==> src/rtl/if_fetch_pkg.sv <==
// Shared definitions for the instruction-fetch stage.
//   InstAddrBus / InstBus : address and instruction widths
//   ZeroWord / NopInst    : all-zero word, also the bubble instruction
//   RstEnable             : active level of the synchronous reset
//   IfFifoDepth           : default fetch buffer depth / request credit
//   fetch_entry_t         : one {pc, inst} pair as carried through the stage
package if_fetch_pkg;

  localparam int          InstAddrBus = 32;
  localparam int          InstBus     = 32;
  localparam logic [31:0] ZeroWord    = 32'h0000_0000;
  localparam logic        RstEnable   = 1'b1;
  localparam logic [31:0] NopInst     = ZeroWord;
  localparam int          IfFifoDepth = 2;

  typedef struct packed {
    logic [InstAddrBus-1:0] pc;
    logic [InstBus-1:0]     inst;
  } fetch_entry_t;

  localparam fetch_entry_t NopEntry = '{pc: ZeroWord, inst: NopInst};

endpackage

==> src/rtl/fetch_fifo.sv <==
// Synchronous FIFO of {pc, inst} pairs for the fetch stage.
//   clk, rst : clock and synchronous active-high reset
//   clear    : drop every entry (wins over push)
//   push/din : write one entry
//   pop      : retire the head entry (ignored when empty)
//   head     : oldest entry (undefined when count is zero)
//   count    : number of valid entries, 0..DEPTH
// DEPTH must be a power of two so the pointers wrap naturally.
module fetch_fifo
  import if_fetch_pkg::*;
#(
  parameter int DEPTH = IfFifoDepth
) (
  input  logic                   clk,
  input  logic                   rst,
  input  logic                   clear,
  input  logic                   push,
  input  fetch_entry_t           din,
  input  logic                   pop,
  output fetch_entry_t           head,
  output logic [$clog2(DEPTH):0] count
);

  localparam int AW = $clog2(DEPTH);
  localparam int CW = AW + 1;

  fetch_entry_t  mem [DEPTH];
  logic [AW-1:0] rd_ptr;
  logic [AW-1:0] wr_ptr;
  logic          do_push;
  logic          do_pop;

  assign do_pop  = pop && (count != '0);
  assign do_push = push && !clear && ((count != CW'(DEPTH)) || do_pop);

  // NOTE: state registers use non-blocking assignments so every flop samples
  // pre-edge values regardless of block evaluation order.
  always_ff @(posedge clk) begin
    if (rst == RstEnable || clear) begin
      rd_ptr <= '0;
      wr_ptr <= '0;
      count  <= '0;
    end else begin
      if (do_push) wr_ptr <= wr_ptr + AW'(1);
      if (do_pop)  rd_ptr <= rd_ptr + AW'(1);
      count <= count + CW'(do_push) - CW'(do_pop);
    end
  end

  // NOTE: storage is deliberately not reset; count alone defines validity,
  // which keeps the array as plain RAM without a reset network.
  always_ff @(posedge clk) begin
    if (do_push) mem[wr_ptr] <= din;
  end

  assign head = mem[rd_ptr];

endmodule

==> src/rtl/if_fetch.sv <==
// Instruction-fetch stage: owns the PC, issues in-order requests to
// instruction memory, buffers returned words and feeds decode through a
// registered IF/ID boundary.
//   clk, rst         : clock, synchronous active-high reset
//   stall_i          : decode cannot accept, hold id_pc_o/id_inst_o
//   flush_i          : redirect to flush_pc_i, discard wrong-path state
//   rom_ce_o         : request valid; rom_addr_o is the PC register
//   rom_gnt_i        : memory accepts the request this cycle
//   rom_valid_i      : in-order response word on rom_data_i
//   id_pc_o/id_inst_o: registered pair to decode, NOP = {0, 0}
//   perf_fetch_cnt_o : delivered-instruction count
// Optional feature: define IF_PERF_CNT_EN to build the saturating delivery
// counter; otherwise perf_fetch_cnt_o is tied to ZeroWord.
module if_fetch
  import if_fetch_pkg::*;
#(
  parameter logic [31:0] RESET_PC   = 32'h0000_0000,
  parameter int          FIFO_DEPTH = IfFifoDepth
) (
  input  logic                   clk,
  input  logic                   rst,
  input  logic                   stall_i,
  input  logic                   flush_i,
  input  logic [InstAddrBus-1:0] flush_pc_i,
  output logic                   rom_ce_o,
  output logic [InstAddrBus-1:0] rom_addr_o,
  input  logic                   rom_gnt_i,
  input  logic                   rom_valid_i,
  input  logic [InstBus-1:0]     rom_data_i,
  output logic [InstAddrBus-1:0] id_pc_o,
  output logic [InstBus-1:0]     id_inst_o,
  output logic [31:0]            perf_fetch_cnt_o
);

  localparam int CW = $clog2(FIFO_DEPTH) + 1;

  logic [InstAddrBus-1:0] pc_q;
  logic [InstAddrBus-1:0] resp_pc_q;     // pc of the next accepted response
  logic [CW-1:0]          outstanding_q;
  logic [CW-1:0]          drop_q;        // wrong-path responses still due
  fetch_entry_t           out_q;

  logic [CW-1:0] fifo_count;
  fetch_entry_t  fifo_head;
  logic [CW:0]   credit_used;
  logic          grant;
  logic          resp_ok;
  logic          resp_keep;
  logic          deliver;
  logic          pop;
  logic          bypass;
  logic          push;
  fetch_entry_t  resp_entry;
  fetch_entry_t  out_d;

  // Buffered plus in-flight words may never exceed the buffer, so every
  // response always has a slot even while decode is stalled.
  assign credit_used = {1'b0, fifo_count} + {1'b0, outstanding_q};
  assign rom_ce_o    = !rst && !flush_i && (credit_used < (CW+1)'(FIFO_DEPTH));
  assign rom_addr_o  = pc_q;

  // NOTE: every always_comb output gets a default first so no path leaves
  // it unassigned and infers a latch.
  always_comb begin
    grant      = rom_ce_o && rom_gnt_i;
    resp_ok    = rom_valid_i && (outstanding_q != '0);  // stray words ignored
    resp_keep  = resp_ok && (drop_q == '0) && !flush_i;
    deliver    = !stall_i && !flush_i;
    pop        = deliver && (fifo_count != '0);
    bypass     = deliver && (fifo_count == '0) && resp_keep;
    push       = resp_keep && !bypass;
    resp_entry = '{pc: resp_pc_q, inst: rom_data_i};
    out_d      = out_q;
    if (flush_i)     out_d = NopEntry;
    else if (pop)    out_d = fifo_head;
    else if (bypass) out_d = resp_entry;
    else if (deliver) out_d = NopEntry;
  end

  fetch_fifo #(.DEPTH(FIFO_DEPTH)) u_fifo (
    .clk   (clk),
    .rst   (rst),
    .clear (flush_i),
    .push  (push),
    .din   (resp_entry),
    .pop   (pop),
    .head  (fifo_head),
    .count (fifo_count)
  );

  always_ff @(posedge clk) begin
    if (rst == RstEnable) begin
      pc_q          <= RESET_PC;
      resp_pc_q     <= RESET_PC;
      outstanding_q <= '0;
      drop_q        <= '0;
      out_q         <= NopEntry;
    end else begin
      outstanding_q <= outstanding_q + CW'(grant) - CW'(resp_ok);
      out_q         <= out_d;
      if (flush_i) begin
        // No grant in a flush cycle, so whatever is still in flight after
        // this cycle's response belongs to the wrong path.
        pc_q      <= flush_pc_i;
        resp_pc_q <= flush_pc_i;
        drop_q    <= outstanding_q - CW'(resp_ok);
      end else begin
        if (grant)     pc_q      <= pc_q + 32'd4;
        if (resp_keep) resp_pc_q <= resp_pc_q + 32'd4;
        if (resp_ok && (drop_q != '0)) drop_q <= drop_q - CW'(1);
      end
    end
  end

  assign id_pc_o   = out_q.pc;
  assign id_inst_o = out_q.inst;

`ifdef IF_PERF_CNT_EN
  logic [31:0] perf_q;

  always_ff @(posedge clk) begin
    if (rst == RstEnable) begin
      perf_q <= ZeroWord;
    end else if ((pop || bypass) && (perf_q != 32'hFFFF_FFFF)) begin
      perf_q <= perf_q + 32'd1;
    end
  end

  assign perf_fetch_cnt_o = perf_q;
`else
  assign perf_fetch_cnt_o = ZeroWord;
`endif

endmodule
==> config.mk <==
export PLATFORM = ihp-sg13g2
export DESIGN_NAME = if_fetch
export DESIGN_NICKNAME = d
export VERILOG_FILES = /design/src/rtl/if_fetch_pkg.sv /design/src/rtl/fetch_fifo.sv /design/src/rtl/if_fetch.sv
export SDC_FILE = /design/constraint.sdc
export NUM_CORES = 1
export LEC_CHECK = 0
export ABC_AREA = 1
export BUFFER_PORTS_ARGS = -buffer_cell sg13g2_buf_4
export CAP_MARGIN = 10
export CORE_ASPECT_RATIO = 1.75
export CORE_MARGIN = 25
export CORE_UTILIZATION = 57
export CTS_CLUSTER_SIZE = 5
export DETAILED_ROUTE_END_ITERATION = 10
export GPL_TIMING_DRIVEN = 1
export PLACE_DENSITY = 0.88
export RECOVER_POWER = 100
export SLEW_MARGIN = 20
export SYNTH_ARGS = -nofsm -noshare
export SYNTH_HDL_FRONTEND = slang
export SYNTH_SLANG_ARGS = --single-unit
==> constraint.sdc <==
create_clock -name clk -period 3.4 [get_ports clk]
set_clock_uncertainty 0.05 [all_clocks]
set_input_delay 0.51 -clock clk [delete_from_list [all_inputs] [get_ports clk]]
set_output_delay 0.51 -clock clk [all_outputs]
set_load 0.05 [all_outputs]
==> ihp-sg13g2_excerpts/config.mk <==
# Excerpt of ihp-sg13g2/config.mk
# A value set with ?= is a default, which the design's own settings replace.
export DONT_USE_CELLS += \
sg13g2_lgcp_1 \
sg13g2_sighold \
sg13g2_slgcp_1 \
sg13g2_dfrbp_2
export CORE_MARGIN ?= 17.5
export PLACE_DENSITY ?= 0.65
export MIN_ROUTING_LAYER    ?= Metal2
export MAX_ROUTING_LAYER    ?= Metal5
==> ihp-sg13g2_excerpts/tech.lef <==
# Excerpt of ihp-sg13g2/lef/sg13g2_tech.lef
LAYER Metal1
  TYPE ROUTING ;
  DIRECTION HORIZONTAL ;
  PITCH 0.42 ;
  WIDTH 0.16 ;
END Metal1
LAYER Metal2
  TYPE ROUTING ;
  DIRECTION VERTICAL ;
  PITCH 0.48 ;
  WIDTH 0.20 ;
END Metal2
LAYER Metal3
  TYPE ROUTING ;
  DIRECTION HORIZONTAL ;
  PITCH 0.42 ;
  WIDTH 0.20 ;
END Metal3
LAYER Metal4
  TYPE ROUTING ;
  DIRECTION VERTICAL ;
  PITCH 0.48 ;
  WIDTH 0.20 ;
END Metal4
LAYER Metal5
  TYPE ROUTING ;
  DIRECTION HORIZONTAL ;
  PITCH 0.42 ;
  WIDTH 0.20 ;
END Metal5
# Excerpt of ihp-sg13g2/lef/sg13g2_stdcell.lef
SITE CoreSite
  CLASS CORE ;
  SIZE 0.48 BY 3.78 ;
END CoreSite
==> ihp-sg13g2_excerpts/setRC.tcl <==
# Excerpt of ihp-sg13g2/setRC.tcl
# Resistance in kohm and capacitance in pF, per um of wire. Final timing uses extracted values instead.
set_layer_rc -layer Metal2 -resistance 2.53519E-03 -capacitance 1.69121E-04
set_layer_rc -layer Metal3 -resistance 1.54329E-03 -capacitance 1.82832E-04
set_layer_rc -layer Metal4 -resistance 6.31424E-04 -capacitance 1.66454E-04
set_layer_rc -layer Metal5 -resistance 6.84051E-04 -capacitance 8.57431E-05
set_wire_rc -signal -resistance 2.07259E-03 -capacitance 1.73072E-04
set_wire_rc -clock -resistance 2.48603E-03 -capacitance 1.44812E-04
==> ihp-sg13g2_excerpts/cells.lib <==
/* Excerpt of the cell library that the flow read, with its values unchanged. It holds, for a
   selection of cell families, the type with the most total area after synthesis of run 1. It also
   covers part of the worst setup path after synthesis of run 1. Delay tables are given for some
   arcs of that path, cut to the rows and columns near its slews and loads. Other cells, attributes
   and tables are omitted. */
/* ihp-sg13g2/lib/sg13g2_stdcell_typ_1p20V_25C.lib */
library (sg13g2_stdcell_typ_1p20V_25C) {
  delay_model : table_lookup;
  capacitive_load_unit (1,pf);
  leakage_power_unit : "1pW";
  time_unit : "1ns";
  voltage_unit : "1V";
  nom_temperature : 25;
  nom_voltage : 1.2;
  operating_conditions (sg13g2_stdcell_typ_1p20V_25C) {
    process : 1;
    temperature : 25;
    voltage : 1.2;
  }
  lu_table_template (TIMING_DELAY_7x7ds1) {
    variable_1 : input_net_transition;
    variable_2 : total_output_net_capacitance;
  }
  cell (sg13g2_a21oi_1) {
    area : 9.072;
    cell_leakage_power : 114.477;
    pin (Y) {
      direction : "output";
      function : "!((A1*A2)+B1)";
      max_capacitance : 0.3;
      timing () {
        related_pin : "A1";
        timing_sense : negative_unate;
        timing_type : combinational;
        cell_fall (TIMING_DELAY_7x7ds1) {
          index_1 ("0.0186, 0.0966");
          index_2 ("0.001, 0.0234");
          values ( \
            "0.0394872, 0.134277", \
            "0.0686326, 0.176287" \
          );
        }
      }
    }
    pin (A1) {
      direction : "input";
      capacitance : 0.00301392;
      rise_capacitance : 0.00298592;
      fall_capacitance : 0.00304192;
    }
    pin (A2) {
      direction : "input";
      capacitance : 0.00304949;
      rise_capacitance : 0.00309582;
      fall_capacitance : 0.00300316;
    }
    pin (B1) {
      direction : "input";
      capacitance : 0.00287829;
      rise_capacitance : 0.0029488;
      fall_capacitance : 0.00280779;
    }
  }
  cell (sg13g2_dfrbpq_1) {
    area : 48.9888;
    cell_leakage_power : 510.516;
    pin (Q) {
      direction : "output";
      function : "IQ";
      max_capacitance : 0.3;
      timing () {
        related_pin : "CLK";
        timing_sense : non_unate;
        timing_type : rising_edge;
        cell_rise (TIMING_DELAY_7x7ds1) {
          index_1 ("0.0186, 0.0966");
          index_2 ("0.0234, 0.039, 0.0648");
          values ( \
            "0.221556, 0.264872, 0.336742", \
            "0.259702, 0.303134, 0.374646" \
          );
        }
      }
    }
    pin (CLK) {
      direction : "input";
      capacitance : 0.00276968;
      rise_capacitance : 0.00296935;
      fall_capacitance : 0.00253673;
    }
    pin (D) {
      direction : "input";
      capacitance : 0.00141962;
      rise_capacitance : 0.00140953;
      fall_capacitance : 0.00142972;
    }
    pin (RESET_B) {
      direction : "input";
      capacitance : 0.00508666;
      rise_capacitance : 0.00509659;
      fall_capacitance : 0.00507838;
    }
    ff (IQ,IQN) {
      clear : "RESET_B'";
      clocked_on : "CLK";
      next_state : "D";
    }
  }
  cell (sg13g2_nand2_1) {
    area : 7.2576;
    cell_leakage_power : 81.2456;
    pin (Y) {
      direction : "output";
      function : "!(A*B)";
      max_capacitance : 0.3;
      timing () {
        related_pin : "A";
        timing_sense : negative_unate;
        timing_type : combinational;
        cell_rise (TIMING_DELAY_7x7ds1) {
          index_1 ("0.0186, 0.0966, 0.174");
          index_2 ("0.001, 0.0234, 0.039");
          values ( \
            "0.022718, 0.0868603, 0.130096", \
            "0.0437056, 0.129513, 0.174291", \
            "0.0541793, 0.163308, 0.213434" \
          );
        }
      }
    }
    pin (A) {
      direction : "input";
      capacitance : 0.00288593;
      rise_capacitance : 0.00292764;
      fall_capacitance : 0.00284422;
    }
    pin (B) {
      direction : "input";
      capacitance : 0.00297812;
      rise_capacitance : 0.00309603;
      fall_capacitance : 0.0028602;
    }
  }
  cell (sg13g2_nand3_1) {
    area : 9.072;
    pin (Y) {
      direction : "output";
      function : "!(A*B*C)";
      max_capacitance : 0.3;
      timing () {
        related_pin : "A";
        timing_sense : negative_unate;
        timing_type : combinational;
        cell_fall (TIMING_DELAY_7x7ds1) {
          index_1 ("0.0186, 0.0966, 0.174, 0.3294");
          index_2 ("0.001, 0.0234, 0.039");
          values ( \
            "0.0439296, 0.180243, 0.273306", \
            "0.0694206, 0.217081, 0.310674", \
            "0.0856332, 0.252329, 0.347774", \
            "0.108146, 0.311207, 0.416124" \
          );
        }
      }
    }
    pin (A) {
      direction : "input";
      capacitance : 0.00287977;
      rise_capacitance : 0.00291574;
      fall_capacitance : 0.0028438;
    }
    pin (B) {
      direction : "input";
      capacitance : 0.00300949;
      rise_capacitance : 0.00311491;
      fall_capacitance : 0.00290407;
    }
    pin (C) {
      direction : "input";
      capacitance : 0.00297917;
      rise_capacitance : 0.00310025;
      fall_capacitance : 0.00285809;
    }
  }
  cell (sg13g2_nor2_1) {
    area : 7.2576;
    cell_leakage_power : 82.9235;
    pin (Y) {
      direction : "output";
      function : "!(A+B)";
      max_capacitance : 0.3;
      timing () {
        related_pin : "B";
        timing_sense : negative_unate;
        timing_type : combinational;
        cell_rise (TIMING_DELAY_7x7ds1) {
          index_1 ("0.0186, 0.0966, 0.174");
          index_2 ("0.001, 0.0234");
          values ( \
            "0.0354437, 0.167884", \
            "0.0583183, 0.203188", \
            "0.0706742, 0.236449" \
          );
        }
      }
    }
    pin (A) {
      direction : "input";
      capacitance : 0.00304068;
      rise_capacitance : 0.00301218;
      fall_capacitance : 0.00306918;
    }
    pin (B) {
      direction : "input";
      capacitance : 0.00291906;
      rise_capacitance : 0.00299277;
      fall_capacitance : 0.00284534;
    }
  }
  cell (sg13g2_nor3_2) {
    area : 16.3296;
    pin (Y) {
      direction : "output";
      function : "!(A+B+C)";
      max_capacitance : 0.6;
      timing () {
        related_pin : "C";
        timing_sense : negative_unate;
        timing_type : combinational;
        cell_rise (TIMING_DELAY_7x7ds1) {
          index_1 ("0.0966, 0.174, 0.3294, 0.6408");
          index_2 ("0.001, 0.0468");
          values ( \
            "0.0695274, 0.282839", \
            "0.0837911, 0.313448", \
            "0.103388, 0.372808", \
            "0.131708, 0.469908" \
          );
        }
      }
    }
    pin (A) {
      direction : "input";
      capacitance : 0.00575969;
      rise_capacitance : 0.00569391;
      fall_capacitance : 0.00582547;
    }
    pin (B) {
      direction : "input";
      capacitance : 0.0057518;
      rise_capacitance : 0.00575015;
      fall_capacitance : 0.00575344;
    }
    pin (C) {
      direction : "input";
      capacitance : 0.00557185;
      rise_capacitance : 0.00574315;
      fall_capacitance : 0.00540054;
    }
  }
}
### Use of the excerpt's cells after synthesis of run 1

Instances and area
* dfrbpq_1: count 263, total area 12884.1 µm²
* nand2_1: count 259, total area 1879.7 µm²
* a21oi_1: count 204, total area 1850.7 µm²
* nor2_1: count 162, total area 1175.7 µm²
* nand3_1: count 42, total area 381.0 µm²
* nor3_2: count 11, total area 179.6 µm²
* types not in the excerpt (21): count 520, total area 4610.8 µm²
* all cells: count 1461, total area 22961.6 µm²

### Cell delays on the worst setup path before layout of run 1

No wires, ideal clock.

* path type: register -> register
* clock arrival at the launching flip-flop: 0.0000 ns

Arcs
* dfrbpq_1: arc CLK -> Q, edges rise -> rise, slew at the input 0.0000 ns, load capacitance 0.0648 pF, arc delay 0.3276 ns, arrival at the output 0.3276 ns
* nand2_1: arc A -> Y, edges rise -> fall, slew at the input 0.2689 ns, load capacitance 0.0136 pF, arc delay 0.1660 ns, arrival at the output 0.4936 ns
* nor3_2: arc C -> Y, edges fall -> rise, slew at the input 0.1300 ns, load capacitance 0.0140 pF, arc delay 0.1384 ns, arrival at the output 0.6320 ns
* nand4_1: arc A -> Y, edges rise -> fall, slew at the input 0.1366 ns, load capacitance 0.0133 pF, arc delay 0.1996 ns, arrival at the output 0.8316 ns
* nor3_2: arc C -> Y, edges fall -> rise, slew at the input 0.2044 ns, load capacitance 0.0058 pF, arc delay 0.1126 ns, arrival at the output 0.9443 ns
* nand4_1: arc A -> Y, edges rise -> fall, slew at the input 0.1001 ns, load capacitance 0.0159 pF, arc delay 0.2081 ns, arrival at the output 1.1523 ns
* nor3_2: arc C -> Y, edges fall -> rise, slew at the input 0.2257 ns, load capacitance 0.0058 pF, arc delay 0.1159 ns, arrival at the output 1.2682 ns
* nand4_1: arc A -> Y, edges rise -> fall, slew at the input 0.1029 ns, load capacitance 0.0140 pF, arc delay 0.1935 ns, arrival at the output 1.4617 ns
* nor3_2: arc C -> Y, edges fall -> rise, slew at the input 0.2075 ns, load capacitance 0.0058 pF, arc delay 0.1132 ns, arrival at the output 1.5749 ns
* nand3_1: arc A -> Y, edges rise -> fall, slew at the input 0.1006 ns, load capacitance 0.0112 pF, arc delay 0.1376 ns, arrival at the output 1.7125 ns
* nor3_2: arc C -> Y, edges fall -> rise, slew at the input 0.1400 ns, load capacitance 0.0088 pF, arc delay 0.1152 ns, arrival at the output 1.8277 ns
* nand3_1: arc A -> Y, edges rise -> fall, slew at the input 0.1078 ns, load capacitance 0.0114 pF, arc delay 0.1417 ns, arrival at the output 1.9694 ns
* nor2_1: arc B -> Y, edges fall -> rise, slew at the input 0.1434 ns, load capacitance 0.0088 pF, arc delay 0.1204 ns, arrival at the output 2.0898 ns
* nand3_1: arc A -> Y, edges rise -> fall, slew at the input 0.1087 ns, load capacitance 0.0058 pF, arc delay 0.1039 ns, arrival at the output 2.1936 ns
* nand2_1: arc A -> Y, edges fall -> rise, slew at the input 0.1009 ns, load capacitance 0.0029 pF, arc delay 0.0518 ns, arrival at the output 2.2454 ns
* nand2_1: arc A -> Y, edges rise -> fall, slew at the input 0.0559 ns, load capacitance 0.0028 pF, arc delay 0.0495 ns, arrival at the output 2.2950 ns
* nand2_1: arc A -> Y, edges fall -> rise, slew at the input 0.0360 ns, load capacitance 0.0030 pF, arc delay 0.0335 ns, arrival at the output 2.3284 ns
* a21oi_1: arc A1 -> Y, edges rise -> fall, slew at the input 0.0415 ns, load capacitance 0.0014 pF, arc delay 0.0499 ns, arrival at the output 2.3784 ns

* arrival: 2.3784 ns
* data required time: 3.2240 ns
* setup slack: 0.8457 ns

==> reports/metrics.cfg, run 1 <==
[run_status]
status=complete, no violations

[grt]
globalRoute.totalOverflow=0
grtUsageTotal_pct=10.6
grt_pass1_wl_um=80000
grt_pass1_vias=11400
grt_start_max_net_pins=9
antenna_violations_before_repair=0

[worst_setup_path]
worst-path-max-fanout=6
timing.critical_path.arrival_ps=3220
rr_endpoint=resp_pc_q[30]
worst_setup_path_start_kind=flip-flop
ff2ff_setup_slack_ps=340
rr_worst_depth=18
worstReg2RegStart=resp_pc_q[2]
capturing_instance_or_port_of_the_critical_path=resp_pc_q[30]
kind_of_end_point_of_the_critical_path=flip-flop
criticalPathCategory=flip-flop to flip-flop
timing.critical_path.from=resp_pc_q[2]
worst-endpoint-required_ps=3550

[synth]
synthDistinctLibCells=27
warnings_synthesis=1
synthesis.area_per_instance_sq_um=15.7
main_combinational_cell_family_by_area_after_synthesis=compound AO/OA/AOI/OAI gates
yosysTopAreaCell=dfrbpq_1
synth_compound_area_share_pct=18.6
synthXorXnorAreaFrac_pct=0.443
synthMuxAreaShare_pct=0
post_synthesis_cell_area_sq_um=23000
syn_inst=1461
synth.cells.most_frequent=dfrbpq_1 (263), nand2_1 (259), a21oi_1 (204)
synth_seq_area_share_pct=56.1
number_of_synthesized_register_bits=263
netlist.area_leader.share_pct=56.1
synthMostInstantiatedCell=dfrbpq_1
top_post_synthesis_cells_by_area=dfrbpq_1 (56%), nand2_1 (8.2%), a21oi_1 (8.1%), nor2_1 (5.1%), a221oi_1 (4.8%)
dominantRegCellSynth=dfrbpq_1
yosys.area_share.simple_pct=17.3

[cts]
cts_made_buffers=62
ctsHtreeMaxLevel=3
clock_transition_time_at_the_flip_flop_clock_pins_of_the_worst_setup_and_hold_paths_ps=20
clock_sink_count=263
cts_tree=built
cts_buffer_depth=3
cts_hold_repair.buffers=0
clk_latency_ps=330
clockRootBuffer=buf_8

[worst_hold_path]
hold_class=flip-flop to flip-flop

[power]
power.static_leakage_uw=0.820
power_density_nw_per_um2=296
clkPwrFrac_pct=41.4
net-switching-power_uw=1510
seq_power_share_pct=52.8
internal_uw=7260
maximum_ir_drop_on_the_vdd_rail_mv=5.36
p_sw_share_pct=17.2
comb_power_share_pct=5.8

[placement]
post-dp-hpwl_um=39400
placement.io_buffers=166
gp_congestion=0.528
post-place-ws_ps=242
placed_cells=1934
post_dp_cell_area_sq_um=27600

[die]
die_w_um=202
core.rowCount=69
die_y_um=316
coreArea_sq_um=39400
top_level_ports=199
initial_core_util_pct=58.2
fp.dieArea_sq_um=63600
num_tap_cells=0

[detailed_routing]
remaining_drc_errors=0
num_vias=11800
detail_route.first_pass.iterations=5
detail_route.vias_per_cell=5.88
wl_per_cell_um=25.7
drt-initial-drc-count=941
ant_nets=0
routed_wirelength_um=51400

[sta]
finalCritPeriodShare_pct=90.1
slew_limit_fails=0
hold_viol_final=0
timing.final.crit_period_ps=3060
drv_fanout=0
worst_slew_margin_pct=76.4
timing.final.setup_violations=0
finalWorstSetupSlack_ps=336
tightest_slew_ps=593
max_clock_freq_mhz=326

[job]
drv.max_cap_violation_count=0

[cells_and_area]
post_layout_nonfiller_instances=2004
post-route-cell-area_sq_um=29600
final_layout_size_suffix_gt1_share_pct=7.53
filler_cell_count=1648
num_antenna_cells=0
syn_to_final_growth_pct=29.1
final_net_count=2072

==> placed cells by master, fill, tap and decap left out <==
master,n
a21o_1,1
a21oi_1,204
a21oi_2,2
a221oi_1,76
a22oi_1,38
and2_1,1
buf_1,248
buf_16,56
buf_2,2
buf_4,69
buf_8,9
dfrbpq_1,263
inv_1,128
inv_2,1
nand2_1,259
nand2_2,2
nand2b_1,12
nand3_1,42
nand3b_1,3
nand4_1,5
nor2_1,162
nor2b_1,5
nor3_1,8
nor3_2,10
nor4_1,1
o21ai_1,95
tiehi,263
tielo,32
xnor2_1,3
xor2_1,4
==> worst min path at each step <==
| stage | slack (ps) | startpoint | endpoint | cells after the start |
|---|---|---|---|---|
| 2_1_floorplan | 220 | u_fifo.mem[0][0] | u_fifo.mem[0][0] | 2 |
| 3_3_place_gp | 230 | u_fifo.mem[0][59] | u_fifo.mem[0][59] | 2 |
| 3_5_place_dp | 230 | u_fifo.mem[0][32] | u_fifo.mem[0][32] | 2 |
| 4_1_cts | 240 | u_fifo.mem[0][32] | u_fifo.mem[0][32] | 2 |
| 5_1_grt | 250 | u_fifo.mem[0][50] | u_fifo.mem[0][50] | 2 |
| 6_report | 240 | u_fifo.mem[0][32] | u_fifo.mem[0][32] | 2 |
==> state kept, by name, summed over array words and instances, names as in the netlist, named ones only <==
signal         flops
id_pc_o           32
u_fifo.rd_ptr      1
drop_q             2
u_fifo.mem       128
rom_addr_o        31
u_fifo.count       2
id_inst_o         32
outstanding_q      2
resp_pc_q         31
u_fifo.wr_ptr      1
==> layer usage <==
metal | routed length, um | vias up | track usage (%)
Metal1 | - | 5916 | -
Metal2 | 27100 | 5392 | 28.6
Metal5 | 9 | - | 0
Metal4 | 3380 | 2 | 0.560
Metal3 | 20900 | 483 | 14.8
==> cell families (layout without fill, tap and decap cells) <==
| logic type | after synthesis | in the layout |
|---|---|---|
| compound gates | 416 | 416 |
| simple gates | 510 | 510 |
| buf+inv | 263 | 513 |
| flops | 263 | 263 |
| xor+xnor | 7 | 7 |
| other cells | 2 | 295 |
==> power groups by stage <==
stage	Clock, uW	Sequential, uW	Combinational (uW)
2_1_floorplan	0	4660	326
3_3_place_gp	0	4650	481
3_5_place_dp	0	4660	504
4_1_cts	3640	4630	515
5_1_grt	3760	4650	571
6_report	3630	4630	509
==> worst max-delay path: stages, from the launching register on <==
cell	delay [ps]
dfrbpq_1	240
nand3_1	240
nor3_2	150
nand3_1	230
nor3_2	150
nand4_1	280
nor3_2	190
nand4_1	140
buf_2	130
nor3_2	120
nand3_1	110
buf_4	110
nor3_2	130
nand3_1	220
nor3_2	170
inv_1	90
nand2_2	40
nand3_1	80
a21oi_2	70
==> per-stage QoR <==
step | utilization (%) | TNS, ps | total power (uW) | hold WS [ps]
2_1_floorplan | - | 0 | 4980 | 218
6_report | 75.1 | 0 | 8770 | 237
5_1_grt | 75.1 | -26.4 | 8980 | 249
4_1_cts | 77.0 | 0 | 8790 | 239
3_5_place_dp | 70.0 | 0 | 5160 | 231
3_3_place_gp | 70.0 | 0 | 5130 | 227
==> timing repair <==
action                                  4_1_cts  5_1_grt
gates resized for setup                       0        0
endpoints found under the setup margin        0        5
setup buffers                                 0        4
==> cell type report <==
class	count	area [sq um]	share of cell area, %
timing repair buffer	319	2820	9.51
inverter	128	697	2.35
clock inverter	1	7.26	0.0245
sequential	263	12900	43.5
multi-input combinational	933	8330	28.1
tie	295	2140	7.22
clock buffer	65	2750	9.29
No activity file was read; power rests on OpenSTA's default activity.
==> inputs of run 2 (changes only) <==
--- a/config.mk
+++ b/config.mk
@@ -14,8 +14,9 @@
 export CTS_CLUSTER_SIZE = 5
 export DETAILED_ROUTE_END_ITERATION = 10
 export GPL_TIMING_DRIVEN = 1
-export PLACE_DENSITY = 0.88
+export PLACE_DENSITY_LB_ADDON = 0.15
 export RECOVER_POWER = 100
+export SKIP_CTS_REPAIR_TIMING = 1
 export SLEW_MARGIN = 20
 export SYNTH_ARGS = -nofsm -noshare
 export SYNTH_HDL_FRONTEND = slang
==> constraint.sdc (replaced) <==
create_clock -name clk -period 3.4 [get_ports clk]
set_clock_uncertainty 0.05 [all_clocks]
set_input_delay 0.51 -clock clk [delete_from_list [all_inputs] [get_ports clk]]
set_output_delay 0.51 -clock clk [all_outputs]
set_load 0.1 [all_outputs]
==> run 2 against run 1 <==
Power increased by 0.68%. Clock power about the same. Die area unchanged. Worst setup slack got worse by 33 ps. Flip-flop and latch count unchanged. Sequential share of layout area increased by 0.059 points. Via count decreased by 3.2%. Critical path type unchanged. Highest routed layer unchanged.
==> reports/metrics.cfg, run 2 (synthesis gave the netlist of run 1 again) <==
[detailed_routing]
routed_wirelength_um=48700  ; was 51400 um
num_vias=11400  ; was 11800
remaining_drc_errors=0  ; unchanged
ant_nets=0  ; unchanged
wl_per_cell_um=24.3  ; was 25.7 um
detail_route.first_pass.iterations=5  ; unchanged
detail_route.vias_per_cell=5.71  ; was 5.88
drt-initial-drc-count=773  ; was 941

[sta]
final_total_negative_setup_slack_ps=0  ; unchanged
timing.final.crit_period_ps=3100  ; was 3060 ps
worst_slew_margin_pct=80.7  ; was 76.4%
tightest_slew_ps=483  ; was 593 ps
drv_fanout=0  ; unchanged
timing.final.setup_violations=0  ; unchanged
max_clock_freq_mhz=323  ; was 326 MHz
rsz0062_at_grt=no
slew_limit_fails=0  ; unchanged
finalCritPeriodShare_pct=91.1  ; was 90.1%
hold_viol_final=0  ; unchanged

[die]
die_y_um=316  ; unchanged
coreArea_sq_um=39400  ; unchanged
core.rowCount=69  ; unchanged
num_tap_cells=0  ; unchanged
top_level_ports=199  ; unchanged
fp.dieArea_sq_um=63600  ; unchanged
initial_core_util_pct=58.2  ; unchanged
die_w_um=202  ; unchanged

[power]
maximum_ir_drop_on_the_vdd_rail_mv=5.11  ; was 5.36 mV
power.static_leakage_uw=0.795  ; was 0.820 uW
power_density_nw_per_um2=298  ; was 296 nW/um^2

[worst_setup_path]
worst-path-max-fanout=6  ; unchanged
timing.critical_path.arrival_ps=3260  ; was 3220 ps
worst_path_largest_cell_delay_ps=280  ; about the same
critical_path_cell_by_cell=nand3_1, nor3_2, nand3_1, nor3_2, nand4_1, nor3_2, nand4_1, buf_1, nor3_2, nand3_1, nor3_2, nand3_1, buf_4, nor3_2, nand2_2, nand2_1, nand3_1, a21oi_2  ; was nand3_1, nor3_2, nand3_1, nor3_2, nand4_1, nor3_2, nand4_1, buf_2, nor3_2, nand3_1, buf_4, nor3_2, nand3_1, nor3_2, inv_1, nand2_2, nand3_1, a21oi_2
criticalPathCategory=flip-flop to flip-flop  ; unchanged
worst_setup_path_start_kind=flip-flop  ; unchanged
kind_of_end_point_of_the_critical_path=flip-flop  ; unchanged
worst-endpoint-required_ps=3560  ; was 3550 ps
path_delay_family=simple AND/OR/NAND/NOR gates  ; unchanged
cp_common_cell=nor3_2  ; unchanged
cp.buffers_inverters=2  ; was 3
cpMaxStageDelayCell=nand4_1  ; unchanged

[cts]
clock_transition_time_at_the_flip_flop_clock_pins_of_the_worst_setup_and_hold_paths_ps=20  ; about the same
cts_tree=built  ; unchanged
clk_latency_ps=330  ; about the same
clock_sink_count=263  ; unchanged
cts_made_buffers=62  ; unchanged
clockRootBuffer=buf_8  ; unchanged
ctsHtreeMaxLevel=3  ; unchanged
cts_buffer_depth=3  ; unchanged

[run_status]
status=complete, no violations  ; unchanged

[cells_and_area]
num_antenna_cells=0  ; unchanged
largest_register=u_fifo.mem  ; unchanged
most-common-layout-cells=dfrbpq_1 (263), tiehi (263), nand2_1 (259), buf_1 (247), a21oi_1 (204)  ; was dfrbpq_1 (263), tiehi (263), nand2_1 (259), buf_1 (248), a21oi_1 (204)
syn_to_final_growth_pct=28.9  ; was 29.1%
final_layout_size_suffix_gt1_share_pct=7.40  ; was 7.53%
largest_register_ffs=128  ; unchanged
final_net_count=2068  ; was 2072
finalCoreUtilization_pct=75.0  ; was 75.1%

[grt]
grt_pass1_vias=11400  ; about the same
grt_start_max_net_pins=9  ; unchanged
grtUsageTotal_pct=10.1  ; was 10.6%
grt_pass1_wl_um=76500  ; was 80000 um
antenna_violations_before_repair=0  ; unchanged
globalRoute.totalOverflow=0  ; unchanged

[job]
drv.max_cap_violation_count=0  ; unchanged

[placement]
post-dp-hpwl_um=38400  ; was 39400 um
gp_congestion=0.526  ; was 0.528
placement.io_buffers=166  ; unchanged

[worst_hold_path]
hold_class=flip-flop to flip-flop  ; unchanged

==> run 2: final timing paths <==
path	startpoint	to	slack, ps	cells after the start
setup / recovery	resp_pc_q[2]	resp_pc_q[31]	300	18
hold / removal	u_fifo.mem[0][59]	u_fifo.mem[0][59]	240	2
setup reg to reg	resp_pc_q[2]	resp_pc_q[31]	300	18
hold reg to reg	u_fifo.mem[0][59]	u_fifo.mem[0][59]	240	2
==> run 2: area by class of cell <==
cell class	count	area, sq um
flip-flops and latches	263	12900
fillers	1756	9840
multi-input cells	933	8330
repair buffers	315	2780
clock buffers	65	2750
tie cells	295	2140
inverters	128	697
clock inverters	1	7.26
==> run 2: worst reg2reg max path, delay by kind of cell (launching register included) <==
family	cells	stage delay (ps)
compound gates	1	70
simple gates	15	2380
flops	1	240
buf+inv	2	240
==> run 2: through the flow <==
| step | hold slack, ps | cells | cell area, sq um | total power (uW) | setup WS (ps) |
|---|---|---|---|---|---|
| after floorplan | 218 | 1754 | 25100 | 5060 | 612 |
| after global placement | 227 | 1930 | 27500 | 5210 | 423 |
| after detailed placement | 232 | 1930 | 27500 | 5240 | 293 |
| after CTS | 239 | 1996 | 30300 | 8870 | 188 |
| after global routing | 247 | 2000 | 29600 | 9060 | 35.8 |
| final | 237 | 2000 | 29600 | 8830 | 302 |
==> run 2: routing by layer <==
metal,wire (um),track usage (%)
Metal3,20900,15.2
Metal4,2340,0.311
Metal2,25400,26.2
Metal5,9,0
==> run 2: power breakdown <==
part,internal [uW],switching [uW]
sequential,4530,101
clock,2560,1060
combinational,170,406
==> inputs of run 3 (changes only) <==
--- a/config.mk
+++ b/config.mk
@@ -9,7 +9,6 @@
 export BUFFER_PORTS_ARGS = -buffer_cell sg13g2_buf_4
 export CAP_MARGIN = 10
 export CORE_ASPECT_RATIO = 1.75
-export CORE_MARGIN = 25
 export CORE_UTILIZATION = 57
 export CTS_CLUSTER_SIZE = 5
 export DETAILED_ROUTE_END_ITERATION = 10
==> run 3 against run 2 <==
Via count decreased by 0.84%. Sequential power about the same. Worst hold slack got worse by 1.3 ps. Critical path type unchanged. Largest power group unchanged.
==> reports/metrics.cfg, run 3 (synthesis gave the netlist of run 1 again) <==
[run_status]
status=complete, no violations  ; unchanged

[die]
core.rowCount=69  ; unchanged
coreArea_sq_um=39400  ; unchanged
die_w_um=187  ; was 202 um
die_y_um=301  ; was 316 um
top_level_ports=199  ; unchanged
fp.dieArea_sq_um=56100  ; was 63600 sq um
num_tap_cells=0  ; unchanged
initial_core_util_pct=58.2  ; unchanged

[cells_and_area]
final_layout_size_suffix_gt1_share_pct=7.23  ; was 7.40%
post-route-cell-area_sq_um=29500  ; was 29600 sq um
largest_register_ffs=128  ; unchanged
filler_cell_count=1712  ; was 1756
most-common-layout-cells=dfrbpq_1 (263), tiehi (263), nand2_1 (261), buf_1 (240), a21oi_1 (204)  ; was dfrbpq_1 (263), tiehi (263), nand2_1 (259), buf_1 (247), a21oi_1 (204)
final_net_count=2060  ; was 2068
post_layout_nonfiller_instances=1992  ; was 2000
syn_to_final_growth_pct=28.5  ; was 28.9%
largest_register=u_fifo.mem  ; unchanged
num_antenna_cells=0  ; unchanged

[worst_setup_path]
worst-endpoint-required_ps=3560  ; about the same
worst-path-max-fanout=6  ; unchanged
path_delay_family=simple AND/OR/NAND/NOR gates  ; unchanged
timing.critical_path.arrival_ps=3190  ; was 3260 ps
kind_of_end_point_of_the_critical_path=flip-flop  ; unchanged
ff2ff_setup_slack_ps=370  ; was 300 ps
criticalPathCategory=flip-flop to flip-flop  ; unchanged
critical_path_cell_by_cell=nand3_1, nor3_2, nand3_1, nor3_2, nand4_1, nor3_2, nand4_1, buf_1, nor3_2, nand3_1, nor3_2, nand3_1, nor3_2, nand2_1, nand2_1, nand3_1, a21oi_2  ; was nand3_1, nor3_2, nand3_1, nor3_2, nand4_1, nor3_2, nand4_1, buf_1, nor3_2, nand3_1, nor3_2, nand3_1, buf_4, nor3_2, nand2_2, nand2_1, nand3_1, a21oi_2
worst_setup_path_start_kind=flip-flop  ; unchanged
cp.buffers_inverters=1  ; was 2
cpMaxStageDelayCell=nand3_1  ; was nand4_1
worst_path_largest_cell_delay_ps=240  ; was 280 ps
cp_common_cell=nor3_2  ; unchanged

[detailed_routing]
wirelength_metal2_um=24400  ; was 25400 um
wl_per_cell_um=23.4  ; was 24.3 um
detail_route.first_pass.iterations=4  ; was 5
routed_length_on_metal4_um=2490  ; was 2340 um
route.metal3.wl_um=19700  ; was 20900 um
ant_nets=0  ; unchanged
detail_route.vias_per_cell=5.68  ; was 5.71
remaining_drc_errors=0  ; unchanged
drt-initial-drc-count=698  ; was 773
routed_wirelength_um=46700  ; was 48700 um
num_vias=11300  ; was 11400

[cts]
clk_latency_ps=330  ; about the same
clockRootBuffer=buf_8  ; unchanged
ctsHtreeMaxLevel=3  ; unchanged
cts_buffer_depth=3  ; unchanged
clock_transition_time_at_the_flip_flop_clock_pins_of_the_worst_setup_and_hold_paths_ps=20  ; about the same
cts_tree=built  ; unchanged
cts_made_buffers=62  ; unchanged
clock_sink_count=263  ; unchanged

[grt]
grt_pass1_vias=11200  ; was 11400
grt_pass1_wl_um=73500  ; was 76500 um
grt_start_max_net_pins=9  ; unchanged
grtUsageTotal_pct=11.0  ; was 10.1%
globalRoute.totalOverflow=0  ; unchanged
antenna_violations_before_repair=0  ; unchanged

[power]
power_density_nw_per_um2=299  ; was 298 nW/um^2
maximum_ir_drop_on_the_vdd_rail_mv=5.72  ; was 5.11 mV
power.total_uw=8820  ; was 8830 uW
power.static_leakage_uw=0.810  ; was 0.795 uW

[placement]
placed_cells=1924  ; was 1930
placement.io_buffers=166  ; unchanged
post_dp_cell_area_sq_um=27500  ; about the same
post-dp-hpwl_um=36400  ; was 38400 um
gp_congestion=0.518  ; was 0.526

[sta]
rsz0062_at_grt=no  ; unchanged
timing.final.crit_period_ps=3030  ; was 3100 ps
timing.final.setup_violations=0  ; unchanged
worst_slew_margin_pct=80.9  ; was 80.7%
worst_hold_slack_ps=236  ; was 237 ps
final_total_negative_setup_slack_ps=0  ; unchanged
hold_viol_final=0  ; unchanged
max_clock_freq_mhz=330  ; was 323 MHz
finalCritPeriodShare_pct=89.2  ; was 91.1%
drv_fanout=0  ; unchanged
slew_limit_fails=0  ; unchanged
tightest_slew_ps=479  ; was 483 ps

[worst_hold_path]
hold_class=flip-flop to flip-flop  ; unchanged

[job]
drv.max_cap_violation_count=0  ; unchanged

## run 3: changes by cell type in the layout (fill, tap and decap cells not counted), sizes merged
| cell | previous run | this run |
|---|---|---|
| buf | 380 | 372 |
## run 3: path summary, 6_finish.rpt
check / depth (start not counted) / to / start
setup reg to reg: 17 / resp_pc_q[31] / resp_pc_q[2]
hold / removal: 2 / u_fifo.mem[0][14] / u_fifo.mem[0][14]
setup / recovery: 17 / resp_pc_q[31] / resp_pc_q[2]
hold reg to reg: 2 / u_fifo.mem[0][14] / u_fifo.mem[0][14]
## run 3: metal layers
metal	GRT usage [%]	part of all wire [%]	up-vias
Metal4	0.528	5.3	2
Metal1	-	-	5892
Metal5	0	0.045	-
Metal3	16.4	42	365
Metal2	28.1	52	5061
## run 3: tightest hold or removal path, cell delays in order, from the launching register on
cell and delay [ps]:
dfrbpq_1 170, nand2_1 40, o21ai_1 40
## run 3: per-stage QoR
step | util [%] | setup WS (ps)
detailed placement | 69.7 | 406
floorplan | - | 612
global route | 74.8 | 76.5
global placement | 69.7 | 521
finish | 74.8 | 366
CTS | 76.7 | 356
## run 3: where the power goes
part           switching (uW)  internal [uW]
Sequential                101           4530
Clock                    1060           2560
Combinational             401            170
Total                    1560           7260
## run 3: cell type report
cell class                      instances  area (sq um)  area share (%)
Clock buffer                           65          2750            9.33
Multi-Input combinational cell        933          8320            28.2
Clock inverter                          1          7.26          0.0246
Sequential cell                       263         12900            43.7
Inverter                              128           697            2.36
Tie cell                              295          2140            7.25
Timing Repair Buffer                  307          2710            9.20
